<file path="src/rtl/my_fft_sram_pkg.sv">
// Shared defaults and sizing helper for the my_fft_sram elastic buffer.
package my_fft_sram_pkg;
  localparam int DEF_WIDTH = 8;
  localparam int DEF_DEPTH = 8;

  function automatic int ptr_w(input int depth);
    return $clog2(depth);
  endfunction
endpackage

</file>
<file path="src/rtl/my_fft_sram_mem.sv">
// Simple dual-port storage array: synchronous write, asynchronous read.
module my_fft_sram_mem
  import my_fft_sram_pkg::*;
#(
  parameter int WIDTH = DEF_WIDTH,
  parameter int DEPTH = DEF_DEPTH,
  parameter int AW    = ptr_w(DEPTH)
) (
  input  logic             clk,
  input  logic             i_we,
  input  logic [AW-1:0]    i_waddr,
  input  logic [WIDTH-1:0] i_wdata,
  input  logic [AW-1:0]    i_raddr,
  output logic [WIDTH-1:0] o_rdata
);
  logic [WIDTH-1:0] r_mem [DEPTH];

  always_ff @(posedge clk) begin
    if (i_we) r_mem[i_waddr] <= i_wdata;
  end

  assign o_rdata = r_mem[i_raddr];
endmodule

</file>
<file path="src/rtl/my_fft_sram.sv">
// Show-ahead synchronous FIFO with sticky overflow flag, used as the elastic
// buffer in front of the FFT datapath.
module my_fft_sram
  import my_fft_sram_pkg::*;
#(
  parameter int WIDTH = DEF_WIDTH,
  parameter int DEPTH = DEF_DEPTH
) (
  input  logic             clk,
  input  logic             clrn,
  input  logic             read,
  input  logic             write,
  input  logic [WIDTH-1:0] data_in,
  output logic [WIDTH-1:0] data_out,
  output logic             ready,
  output logic             overflow
);
  localparam int PW = ptr_w(DEPTH);
  localparam logic [PW:0]   CNT_FULL = (PW+1)'(DEPTH);
  localparam logic [PW:0]   CNT_ONE  = (PW+1)'(1);
  localparam logic [PW-1:0] PTR_ONE  = PW'(1);

  logic [PW-1:0]    r_wp;
  logic [PW-1:0]    r_rp;
  logic [PW:0]      r_count;
  logic             r_overflow;
  logic             w_empty;
  logic             w_full;
  logic             w_pop;
  logic             w_push;
  logic             w_drop;
  logic [WIDTH-1:0] w_rdata;

  assign w_empty = (r_count == '0);
  assign w_full  = (r_count == CNT_FULL);
  assign w_pop   = read & ~w_empty;
  // A pop in the same cycle frees the slot, so a full FIFO still accepts the push.
  assign w_push  = write & (~w_full | w_pop);
  assign w_drop  = write & ~w_push;

  my_fft_sram_mem #(
    .WIDTH (WIDTH),
    .DEPTH (DEPTH),
    .AW    (PW)
  ) u_mem (
    .clk     (clk),
    .i_we    (w_push & ~clrn),
    .i_waddr (r_wp),
    .i_wdata (data_in),
    .i_raddr (r_rp),
    .o_rdata (w_rdata)
  );

  always_ff @(posedge clk) begin
    if (clrn) begin
      r_wp       <= '0;
      r_rp       <= '0;
      r_count    <= '0;
      r_overflow <= 1'b0;
    end else begin
      if (w_push) r_wp <= r_wp + PTR_ONE;
      if (w_pop)  r_rp <= r_rp + PTR_ONE;
      unique case ({w_push, w_pop})
        2'b10:   r_count <= r_count + CNT_ONE;
        2'b01:   r_count <= r_count - CNT_ONE;
        default: r_count <= r_count;
      endcase
      if (w_drop) r_overflow <= 1'b1;
    end
  end

  assign ready    = ~w_empty;
  assign data_out = w_empty ? '0 : w_rdata;
  assign overflow = r_overflow;
endmodule

</file>
<file path="config.mk">
export PLATFORM = asap7
export DESIGN_NAME = my_fft_sram
export DESIGN_NICKNAME = d
export VERILOG_FILES = /design/src/rtl/my_fft_sram_pkg.sv /design/src/rtl/my_fft_sram_mem.sv /design/src/rtl/my_fft_sram.sv
export SDC_FILE = /design/constraint.sdc
export NUM_CORES = 1
export LEC_CHECK = 0
export ABC_AREA = 0
export BUFFER_PORTS_ARGS = -buffer_cell BUFx2_ASAP7_75t_R
export CORE_MARGIN = 0.75
export CORE_UTILIZATION = 40
export CORNER = BC
export DETAILED_ROUTE_END_ITERATION = 8
export MAX_ROUTING_LAYER = M5
export PLACE_DENSITY = 0.57
export SLEW_MARGIN = 20
export SYNTH_ARGS = -nofsm -noshare
export SYNTH_HDL_FRONTEND = slang
export SYNTH_SLANG_ARGS = --single-unit
</file>
<file path="constraint.sdc">
# times in ps, capacitances in fF
create_clock -name clk -period 190 [get_ports clk]
set_clock_uncertainty 5 [all_clocks]
set_input_delay 0 -clock clk [delete_from_list [all_inputs] [get_ports clk]]
set_output_delay 0 -clock clk [all_outputs]
set_load 1 [all_outputs]
</file>
==> results of run 1 <==
## how the worst min path moves through the flow
| stage | start | to | slack (ps) | cells past startpoint |
|---|---|---|---|---|
| after floorplan | clrn | r_count[0] | -10 | 1 |
| after global placement | clrn | r_count[0] | 7 | 2 |
| after detailed placement | clrn | r_count[0] | 7 | 2 |
| after CTS | data_in[0] | u_mem.r_mem[4][0] | 0.09 | 5 |
| after global routing | data_in[3] | u_mem.r_mem[7][3] | 0.8 | 5 |
| final | data_in[7] | u_mem.r_mem[1][7] | 2 | 5 |
## what timing repair did
action	in CTS	in global routing
hold buffers	31	0
endpoints found under the hold margin	76	0
endpoints found under the setup margin	10	49
setup buffers	6	5
cloned	4	2
gates resized for setup	22	10
pin swaps	19	17
## layout make-up
class                           count  area [sq um]  area share, %
Clock buffer                       13          1.37           2.06
Clock inverter                      3         0.219          0.329
Inverter                           79          3.51           5.29
Multi-Input combinational cell    276          27.0           40.6
Sequential cell                    78          22.8           34.3
Tap cell                           86          2.51           3.77
Timing Repair Buffer               99          9.10           13.7
## critical path, stage by stage, from the launching register on
cell and delay [ps]:
DFFHQNx2 43, BUFx6f 19, BUFx12f 17, NAND2x1 6
OA211x2 27, OR3x1 24, AND3x1 14, BUFx3 13
## per-layer routing
metal	global-route usage, %	vias to the layer above	part of all wire, %
M1	-	1718	-
M2	21.8	2307	44
M3	16.4	204	46
M4	1.66	26	7.2
M5	2.79	0	2.1
M6	-	0	0
M7	-	-	0
## logic make-up after synthesis
family / count (synthesis)
buffers and inverters: 117
and+or+nand+nor: 160
adders and majority gates: 1
AOI/OAI and AO/OA: 111
xor gates and xnor gates: 2
DFF: 78
## state kept, by name, indices dropped and copies added (netlist names), named ones only
signal,count
r_count,4
u_mem.r_mem,64
r_wp,3
r_rp,3
overflow,1
## report_power, final
group / internal [mW] / total, mW / leakage (nW) / switching [mW]
clock: 0.177 / 0.394 / 1.19 / 0.218
sequential: 0.797 / 0.856 / 12.8 / 0.0582
combinational: 0.575 / 1.05 / 31.4 / 0.473
## stage by stage
step | cell area [sq um] | setup slack (ps) | utilization (%)
after floorplan | 56.5 | -19.7 | -
after global placement | 60.0 | -1.09 | 43.7
after detailed placement | 60.0 | -3.31 | 43.7
after CTS | 65.5 | -29.1 | 47.7
after global routing | 66.5 | -36.3 | 48.4
final | 66.5 | -28.8 | 48.4
## layout by cell type, fill, tap and decap left out, types with 2 or more instances in the layout
master / synthesis / final
AND4x1: 2 / 2
NAND2x1: 41 / 40
AO21x2: 39 / 39
AND2x2: 3 / 3
BUFx3: 6 / 42
AND3x1: 82 / 82
OA21x2: 4 / 4
INVx1: 79 / 77
AND5x1: 2 / 2
AO21x1: 27 / 27
OA211x2: 35 / 37
DFFHQNx1: 78 / 75
OR4x1: 5 / 5
BUFx6f: 6 / 9
BUFx2: 25 / 47
INVx3: 0 / 3
OR3x1: 19 / 19
NOR2x1: 2 / 2
OAI21x1: 3 / 3
BUFx4: 0 / 9
DFFHQNx2: 0 / 3
BUFx12f: 1 / 3
==> summary.md, run 1 <==
| Metric | Value |
|---|---|
| Seq cells post-synth | `78` |
| Remaining Overflow, GRT | `0` |
| Largest family of logic cells by synthesized area | `simple AND/OR/NAND/NOR gates` |
| Yosys warning count | `1` |
| Slew Viols, Final | `0` |
| First-pass GRT wire length | `1.94 mm` |
| Reg2Reg Setup Slack | `-15 ps` |
| Post-Syn Nets | `482` |
| Initial Util | `41.1%` |
| Hpwl dp | `794 um` |
| # DRC | `0` |
| CP arrival | `214 ps` |
| H-Tree Depth | `3` |
| Cell Area, Synth | `56.4 sq um` |
| DRT M2 WL | `551 um` |
| Max-cap violations | `0` |
| Maximum VDD drop | `7.72 mV` |
| Mean post-synth cell area | `0.120 sq um` |
| Placer Congestion | `0.594` |
| Die Ht | `13.4 um` |
| Largest net degree at the start of global routing | `17` |
| Detailed Routing Iterations Pass 1 | `4` |
| Worst EP required | `185 ps` |
| Rows | `43` |
| Power, Total | `2.30 mW` |
| DR WL M4 | `90 um` |
| Buffers on Ports | `21` |
| Fmax achieved | `4570 MHz` |
| Synth unique cells | `29` |
| Setup ws final | `-28.8 ps` |
| Leakage | `45.4 nW` |
| Number of I/O pins | `22` |
| Final nets | `556` |
| Post-route insts no fill | `634` |
| Worst Path Max Fanout | `8` |
| Yosys top cell by area | `DFFHQNx1` |
| Die width | `13.4 um` |
| Antenna viol nets, final | `0` |
| Top cells by area, synth | `DFFHQNx1, AND3x1, OA211x2` |
| Async SR Flop Fraction | `0%` |
| Pin slew with the least headroom to its limit | `72.2 ps` |
| Simple-Gate Fraction of Synth Area | `25.7%` |
| Clock Path Buffers | `2` |
| R2R cell count | `7` |
| Fin crit share | `115%` |
| Outcome | `complete, but fails checks` |
| Core area | `137 sq um` |
| Sink Count | `78` |
| Share of post-route cells with drive strength above 1 | `38.1%` |
| Yosys top cell area share | `40.3%` |
| Pwr Density | `34,600 nW/um^2` |
| RSZ-0062 raised after global routing | `true` |
| Total CTS buffers | `9` |
| Initial drt markers | `115` |
| Adder-Cell Fraction of Synth Area | `0.362%` |
| Max_slew headroom | `77.4%` |
| Die area | `179 sq um` |
| Critical path class | `flop to primary output` |
| Hold WC Path Type | `primary input to flop` |
| Diodes inserted | `0` |
| Violations in the final reports | `setup timing` |
| DR WL/cell | `1.97 um` |
| Cell count after placement | `570` |
| Seq/Total Area, Yosys | `40.3%` |
| TritonCTS clock tree | `built` |
| Syn Inst Count | `469` |
| Clock period minus worst slack | `219 ps` |
| WL M3 | `580 um` |
| Area Overhead vs Synth | `17.9%` |
| Vias/cell | `6.71` |
| Setup violators final | `9` |
| RR Startpoint | `r_count[2]` |
| Clock slew at reported path FFs | `19 ps` |
| Post-synth top cells | `AND3x1, INVx1, DFFHQNx1` |
| Compound-cell area share of the yosys netlist | `20.8%` |
| Worst setup EP type | `primary output` |
| WL final | `1.25 mm` |
| Vias | `4,255` |
| Main flop type after synthesis | `DFFHQNx1` |
| Root Driver | `BUFx4` |
| Post-synthesis xor/xnor area fraction | `0.569%` |
| Setup tns final | `-237 ps` |
| Total track usage | `11.4%` |
| Top-count cell post-synth | `AND3x1` |
| Worst-Skew Late Latency | `47 ps` |
| CP Capture Point | `data_out[1]` |
| Reg2reg end | `r_count[2]` |
| Startpoint types | `flop` |
| Filler instances | `750` |
| Worst Hold Margin | `2.18 ps` |
| Hold Violations, Final | `0` |
| Number of global-route vias before repair | `3,856` |
Power figures use the tool's default switching activity.
==> run 2, diff against run 1 <==
--- a/config.mk
+++ b/config.mk
@@ -7,12 +7,14 @@
 export LEC_CHECK = 0
 export ABC_AREA = 0
 export BUFFER_PORTS_ARGS = -buffer_cell BUFx2_ASAP7_75t_R
+export CELL_PAD_IN_SITES_DETAIL_PLACEMENT = 0
+export CELL_PAD_IN_SITES_GLOBAL_PLACEMENT = 1
 export CORE_MARGIN = 0.75
 export CORE_UTILIZATION = 40
 export CORNER = BC
 export DETAILED_ROUTE_END_ITERATION = 8
 export MAX_ROUTING_LAYER = M5
-export PLACE_DENSITY = 0.57
+export PLACE_DENSITY = 0.69
 export SLEW_MARGIN = 20
 export SYNTH_ARGS = -nofsm -noshare
 export SYNTH_HDL_FRONTEND = slang
==> run 2 against run 1 <==
Net effect:
- non-clock buffer count shrank 9
- clock power increased by 25%
- die area unchanged
- flip-flop and latch count unchanged
- first-iteration DRC count down 45%
- largest cell class unchanged
- the flow still finishes with violations (setup timing)
- utilization is 0.58 points higher
- setup slack gained 0.77 ps
- count of clock-buffer cells in the layout up 2
- hold slack lost 1.1 ps
- sequential share of layout area decreased by 0.41 points
==> summary.md, run 2 (synthesized netlist as in run 1, its figures left out) <==
| Metric | Value |
|---|---|
| Outcome | `complete, but fails checks` |
| Violations in the final reports | `setup timing` |
| Largest regs | `u_mem.r_mem x64, r_count x4` |
| Hold Violations, Final | `0 (unchanged)` |
| First-pass GRT wire length | `1.86 mm (-4.0%)` |
| Area Overhead vs Synth | `19.3%` |
| Vias/cell | `6.74 (+0.37%)` |
| Max-cap violations | `0 (unchanged)` |
| Pwr Density | `36,500 nW/um^2 (+5.7%)` |
| Detailed Routing Iterations Pass 1 | `4 (unchanged)` |
| DRT M2 WL | `555 um (+0.73%)` |
| Total track usage | `10.7% (-0.63 points)` |
| H-Tree Depth | `3 (unchanged)` |
| Most flops, register | `u_mem.r_mem` |
| Worst EP required | `185 ps (about the same)` |
| Post-route insts no fill | `625 (-1.4%)` |
| Cell count after placement | `563 (-1.2%)` |
| Crit path max-delay cell type | `DFFHQNx2` |
| Number of global-route vias before repair | `3,846 (-0.26%)` |
| Diodes inserted | `0 (unchanged)` |
| Filler instances | `749 (-0.13%)` |
| Remaining Overflow, GRT | `0 (unchanged)` |
| Clock period minus worst slack | `218 ps (-0.773 ps)` |
| DR WL/cell | `2.05 um (+4.0%)` |
| Die width | `13.4 um (unchanged)` |
| Worst Hold Margin | `1.11 ps (-1.07 ps)` |
| Slew Viols, Final | `0 (unchanged)` |
| Die Ht | `13.4 um (unchanged)` |
| Sink Count | `78 (unchanged)` |
| Total CTS buffers | `9 (unchanged)` |
| DR WL M4 | `68 um (-24%)` |
| Number of I/O pins | `22 (unchanged)` |
| Pin slew with the least headroom to its limit | `76.3 ps (+4.14 ps)` |
| Core Util, Final | `49.0% (+0.58 points)` |
| Placer Congestion | `0.605 (+1.8%)` |
| Worst path cell trace | `BUFx6f, BUFx12f, NAND2x1, OA211x2, OR3x1, AND3x1, BUFx3` |
| # DRC | `0 (unchanged)` |
| Setup tns final | `-321 ps (-84.6 ps)` |
| Antenna viol nets, final | `0 (unchanged)` |
| Highest-count cells in the layout ignoring fill and taps | `AND3x1, INVx1, DFFHQNx1` |
| Worst setup EP type | `primary output` |
| Share of post-route cells with drive strength above 1 | `37.8% (-0.29 points)` |
| Hold WC Path Type | `primary input to flop` |
| TritonCTS clock tree | `built` |
| Initial drt markers | `63 (-45%)` |
| CP arrival | `213 ps (about the same)` |
| Largest net degree at the start of global routing | `26 (+9)` |
| Most common cell after layout, fill and taps aside | `AND3x1` |
| Root Driver | `BUFx4` |
| Fin crit share | `115% (-0.41 points)` |
| Fmax achieved | `4590 MHz (+0.35%)` |
| Max_slew headroom | `76.2% (-1.3 points)` |
| Initial Util | `41.1% (unchanged)` |
| Leakage | `46.3 nW (+2.0%)` |
| Maximum VDD drop | `8.62 mV (+12%)` |
| Vias | `4,210 (-1.1%)` |
| Worst-Skew Late Latency | `47 ps (about the same)` |
| Final instance area | `67.3 sq um (+1.2%)` |
| Rows | `43 (unchanged)` |
| Final nets | `547 (-1.6%)` |
| Setup ws final | `-28.0 ps (+0.773 ps)` |
| Critical path class | `flop to primary output` |
| Area after DPL | `59.5 sq um (-0.92%)` |
| Startpoint types | `flop` |
| Setup violators final | `27 (+18)` |
| RSZ-0062 raised after global routing | `true` |
| Worst Path Max Fanout | `8 (unchanged)` |
| Hpwl dp | `783 um (-1.4%)` |
| Die area | `179 sq um (unchanged)` |
| Max reg flops | `64 (unchanged)` |
| WL final | `1.28 mm (+2.5%)` |
| CP max stage delay | `43 ps (about the same)` |
| Clock slew at reported path FFs | `19 ps (about the same)` |
| Buffers on Ports | `21 (unchanged)` |
| Clock Path Buffers | `2 (unchanged)` |
| Core area | `137 sq um (unchanged)` |
| WL M3 | `628 um (+8.3%)` |
run 2: cell types whose count changed in the layout (fill, tap and decap cells not counted), sizes merged:
cell	delta
INV	-1
OA211	-1
BUF	-7
run 2: routing by layer:
layer,part of all wire [%],up-vias,global-route usage [%]
M7,0,-,-
M6,0,0,-
M5,2.0,0,2.56
M4,5.3,27,1.52
M3,49,177,16.5
M2,43,2309,19.5
M1,-,1697,-
run 2: metrics by stage:
| stage | setup WS, ps | total power [mW] |
|---|---|---|
| 2_1_floorplan | -19.7 | 1.58 |
| 3_3_place_gp | -0.892 | 1.73 |
| 3_5_place_dp | -3.33 | 1.73 |
| 4_1_cts | -27.5 | 2.28 |
| 5_1_grt | -35.1 | 2.53 |
| 6_report | -28.0 | 2.46 |
run 2: path summary, 6_finish.rpt:
check | startpoint | slack, ps | to | cells after the start
max | flop | -28 | data_out[0] | 7
min | data_in[7] | 1 | u_mem.r_mem[1][7] | 5
max reg2reg | r_count[1] | -10 | r_count[2] | 8
min reg2reg | u_mem.r_mem[5][2] | 40 | u_mem.r_mem[5][2] | 2
run 2: cell type report:
cell class	count	area [sq um]	share of cell area, %
clock buffers	15	2.04	3.03
repair buffers	90	9.14	13.6
multi-input cells	275	27.1	40.3
inverters	79	3.53	5.24
repair inverters	1	0.102	0.152
clock inverters	1	0.0729	0.108
flip-flops and latches	78	22.8	33.9
well taps	86	2.51	3.73
run 2: repair_timing:
item                       4_1_cts  5_1_grt
pin swaps                        5       30
resized for setup               10       42
cloned                           0       11
hold endpoints to repair        77        0
hold buffers                    24        0
setup buffers                    5        6
setup endpoints to repair       10       66
run 2: critical path: cells and delay by family (launching register included):
| kind | cells | cell delay [ps] |
|---|---|---|
| AOI/OAI and AO/OA | 1 | 26 |
| buffers and inverters | 3 | 48 |
| DFF | 1 | 43 |
| and+or+nand+nor | 3 | 44 |
run 2: where the power goes:
part           internal [mW]  switching, mW  total, mW
logic                  0.615          0.493       1.11
clock network          0.276          0.218      0.494
registers              0.797         0.0599      0.857
total                   1.69          0.771       2.46
==> run 3, diff against run 2 <==
--- a/config.mk
+++ b/config.mk
@@ -5,7 +5,7 @@
 export SDC_FILE = /design/constraint.sdc
 export NUM_CORES = 1
 export LEC_CHECK = 0
-export ABC_AREA = 0
+export ABC_AREA = 1
 export BUFFER_PORTS_ARGS = -buffer_cell BUFx2_ASAP7_75t_R
 export CELL_PAD_IN_SITES_DETAIL_PLACEMENT = 0
 export CELL_PAD_IN_SITES_GLOBAL_PLACEMENT = 1
==> run 3 against run 2 <==
Net effect:
- the run still ends with setup timing unresolved
- sequential share of layout area decreased by 0.95 points
- setup slack improved by 7.3 ps
- final area increased by 2.8%
- routed wire length decreased by 2.9%
- power increased by 3.2%
- synthesized area decreased by 2.3%
- hold slack got worse by 0.40 ps
- die area decreased by 2.1%
- flip-flop and latch count unchanged
- critical path type unchanged
==> summary.md, run 3 <==
| Metric | Value |
|---|---|
| Outcome | `complete, but fails checks` |
| Violations in the final reports | `setup timing` |
| Yosys warning count | `1 (unchanged)` |
| Max_slew headroom | `77.4% (+1.2 points)` |
| Post-synth top cells | `AO21x1, DFFHQNx1, OAI21x1` |
| Hold WC Path Type | `primary input to flop` |
| Filler instances | `742 (-0.93%)` |
| Highest-count cells in the layout ignoring fill and taps | `AO21x1, DFFHQNx1, BUFx2` |
| Number of global-route vias before repair | `3,787 (-1.5%)` |
| TritonCTS clock tree | `built` |
| Maximum VDD drop | `8.65 mV (+0.35%)` |
| Worst path cell trace | `BUFx3, BUFx12f, AO21x1, AO21x1, NAND2x1, OAI21x1, NOR2x1, BUFx3` |
| Remaining Overflow, GRT | `0 (unchanged)` |
| Share of post-route cells with drive strength above 1 | `36.3% (-1.6 points)` |
| Post-route insts no fill | `621 (-0.64%)` |
| Cell count after placement | `543 (-3.6%)` |
| First-pass GRT wire length | `1.88 mm (+1.2%)` |
| Most common cell after layout, fill and taps aside | `AO21x1` |
| Leakage | `45.4 nW (-2.1%)` |
| Slew Viols, Final | `0 (unchanged)` |
| CP Capture Point | `data_out[3]` |
| Clock slew at reported path FFs | `17 ps (about the same)` |
| Setup violators final | `44 (+63%)` |
| Power, Total | `2.54 mW (+3.2%)` |
| Worst Path Max Fanout | `8 (unchanged)` |
| Number of I/O pins | `22 (unchanged)` |
| Main flop type after synthesis | `DFFHQNx1` |
| Root Driver | `BUFx4` |
| Top cells by area, synth | `DFFHQNx1, AO21x1, OAI21x1` |
| Initial drt markers | `76 (+21%)` |
| Hpwl dp | `743 um (-5.2%)` |
| Crit path max-delay cell type | `DFFHQNx1` |
| RSZ-0062 raised after global routing | `true` |
| Max reg flops | `64 (unchanged)` |
| Rows | `43 (unchanged)` |
| R2R cell count | `9 (+1)` |
| Vias/cell | `6.61 (-1.9%)` |
| Post-synthesis xor/xnor area fraction | `0.291% (-0.28 points)` |
| Hold Violations, Final | `0 (unchanged)` |
| Post-Syn Nets | `434 (-10%)` |
| H-Tree Depth | `3 (unchanged)` |
| Startpoint types | `flop` |
| Die Ht | `13.2 um (-1.0%)` |
| Critical path class | `flop to primary output` |
| Reg2reg end | `u_mem.r_mem[6][6]` |
| WL final | `1.24 mm (-2.9%)` |
| Clock Path Buffers | `2 (unchanged)` |
| Fmax achieved | `4750 MHz (+3.5%)` |
| Largest family of logic cells by synthesized area | `compound AO/OA/AOI/OAI gates` |
| Async SR Flop Fraction | `0% (unchanged)` |
| Antenna viol nets, final | `0 (unchanged)` |
| Mean post-synth cell area | `0.131 sq um (+8.8%)` |
| Vias | `4,105 (-2.5%)` |
| Die area | `175 sq um (-2.1%)` |
| Final nets | `545 (-0.37%)` |
| Buffers on Ports | `21 (unchanged)` |
| RR Startpoint | `r_count[2]` |
| Area Overhead vs Synth | `25.6%` |
| Pwr Density | `36,700 nW/um^2 (+0.41%)` |
| Worst setup EP type | `primary output` |
| CP max stage delay | `42 ps (about the same)` |
| Yosys top cell area share | `41.3% (+0.96 points)` |
| Clock period minus worst slack | `211 ps (-7.30 ps)` |
| Setup ws final | `-20.7 ps (+7.30 ps)` |
| CP arrival | `206 ps (-7 ps)` |
| Largest regs | `u_mem.r_mem x64, r_count x4` |
| # DRC | `0 (unchanged)` |
| Largest net degree at the start of global routing | `17 (-35%)` |
| Cell Area, Synth | `55.1 sq um (-2.3%)` |
| Worst-Skew Late Latency | `47 ps (about the same)` |
| DR WL/cell | `2.00 um (-2.3%)` |
| Core area | `136 sq um (-0.91%)` |
| Die width | `13.2 um (-1.0%)` |
| Syn Inst Count | `421 (-10%)` |
| Total track usage | `11.2% (+0.45 points)` |
| Diodes inserted | `0 (unchanged)` |
| Adder-Cell Fraction of Synth Area | `0.371% (+0.0086 points)` |
| Initial Util | `40.5% (-0.59 points)` |
| Synth unique cells | `24 (-17%)` |
| Yosys top cell by area | `DFFHQNx1` |
| Top-count cell post-synth | `AO21x1` |
| Detailed Routing Iterations Pass 1 | `3 (-1)` |
| Pin slew with the least headroom to its limit | `72.3 ps (-3.96 ps)` |
| Seq cells post-synth | `78 (unchanged)` |
| Total CTS buffers | `9 (unchanged)` |
| Fin crit share | `111% (-3.8 points)` |
| Simple-Gate Fraction of Synth Area | `17.5% (-8.2 points)` |
| Worst EP required | `185 ps (about the same)` |
| Sink Count | `78 (unchanged)` |
| Placer Congestion | `0.615 (+1.7%)` |
| Max-cap violations | `0 (unchanged)` |
| Most flops, register | `u_mem.r_mem` |
| Reg2Reg Setup Slack | `-12 ps (-2 ps)` |
| Compound-cell area share of the yosys netlist | `34.2% (+13 points)` |
| Worst Hold Margin | `0.711 ps (-0.399 ps)` |
| Seq/Total Area, Yosys | `41.3% (+0.96 points)` |
run 3: changes by cell type in the layout (fill, tap and decap cells not counted), sizes merged, moves of 12 or more:
cell   delta
NOR2     +28
AND3     -66
AO21     +31
OR3      -19
AOI21    +12
OAI21    +48
OA211    -36
OA21     +24
BUF      +27
INV      -52
run 3: what timing repair did:
item / 4_1_cts / 5_1_grt
endpoints found under the setup margin: 42 / 78
gates resized for setup: 27 / 18
setup buffers: 8 / 9
hold buffers: 37 / 1
pin swaps: 30 / 28
hold endpoints to repair: 75 / 1
cloned: 7 / 3
run 3: metal layers:
layer | up-vias | track usage (%) | wire, um
M2 | 2281 | 20.0 | 512
M3 | 147 | 17.4 | 626
M7 | - | - | 0
M4 | 33 | 1.76 | 76
M6 | 0 | - | 0
M5 | 0 | 2.61 | 26
M1 | 1644 | - | -
run 3: logic make-up after synthesis:
| kind of cell | count (synthesis) |
|---|---|
| xor gates and xnor gates | 1 |
| DFF | 78 |
| adders and majority gates | 1 |
| buffers and inverters | 51 |
| AOI/OAI and AO/OA | 189 |
| and+or+nand+nor | 101 |
run 3: cell type report:
| cell class | count | area (sq um) | area share, % |
|---|---|---|---|
| multi-input combinational | 296 | 29.9 | 43.3 |
| sequential | 78 | 22.8 | 32.9 |
| timing repair buffer | 118 | 11.0 | 15.9 |
| tap | 86 | 2.51 | 3.62 |
| clock buffer | 14 | 1.57 | 2.28 |
| inverter | 29 | 1.37 | 1.98 |
run 3: stage by stage:
step / setup slack (ps) / instance area (sq um) / utilization, % / TNS (ps)
final: -20.7 / 69.2 / 50.9 / -429
after global routing: -28.8 / 69.2 / 50.9 / -778
after CTS: -18.8 / 67.3 / 49.4 / -355
after detailed placement: -11.6 / 60.8 / 44.7 / -128
after global placement: -6.39 / 60.8 / 44.7 / -71.4
after floorplan: -20.9 / 55.6 / - / -332
run 3: critical path: cells and delay by family (launching register included):
kind,cells,cell delay (ps)
DFF,1,42
buffers and inverters,3,50
and+or+nand+nor,2,21
AOI/OAI and AO/OA,3,42
run 3: worst min path at each step:
stage / startpoint / slack [ps] / endpoint / depth (start not counted)
final: clrn / 0.7 / r_rp[2] / 6
after floorplan: data_in[6] / -4 / u_mem.r_mem[3][6] / 2
after global routing: write / -0.2 / overflow / 5
after CTS: write / 0.05 / overflow / 5
after global placement: data_in[1] / 15 / u_mem.r_mem[3][1] / 3
after detailed placement: data_in[1] / 16 / u_mem.r_mem[3][1] / 3
run 3: power breakdown:
| group | switching, mW | leakage (nW) | internal, mW |
|---|---|---|---|
| Clock | 0.207 | 1.22 | 0.193 |
| Sequential | 0.0876 | 11.0 | 0.830 |
| Combinational | 0.565 | 33.2 | 0.656 |
| Total | 0.860 | 45.4 | 1.68 |
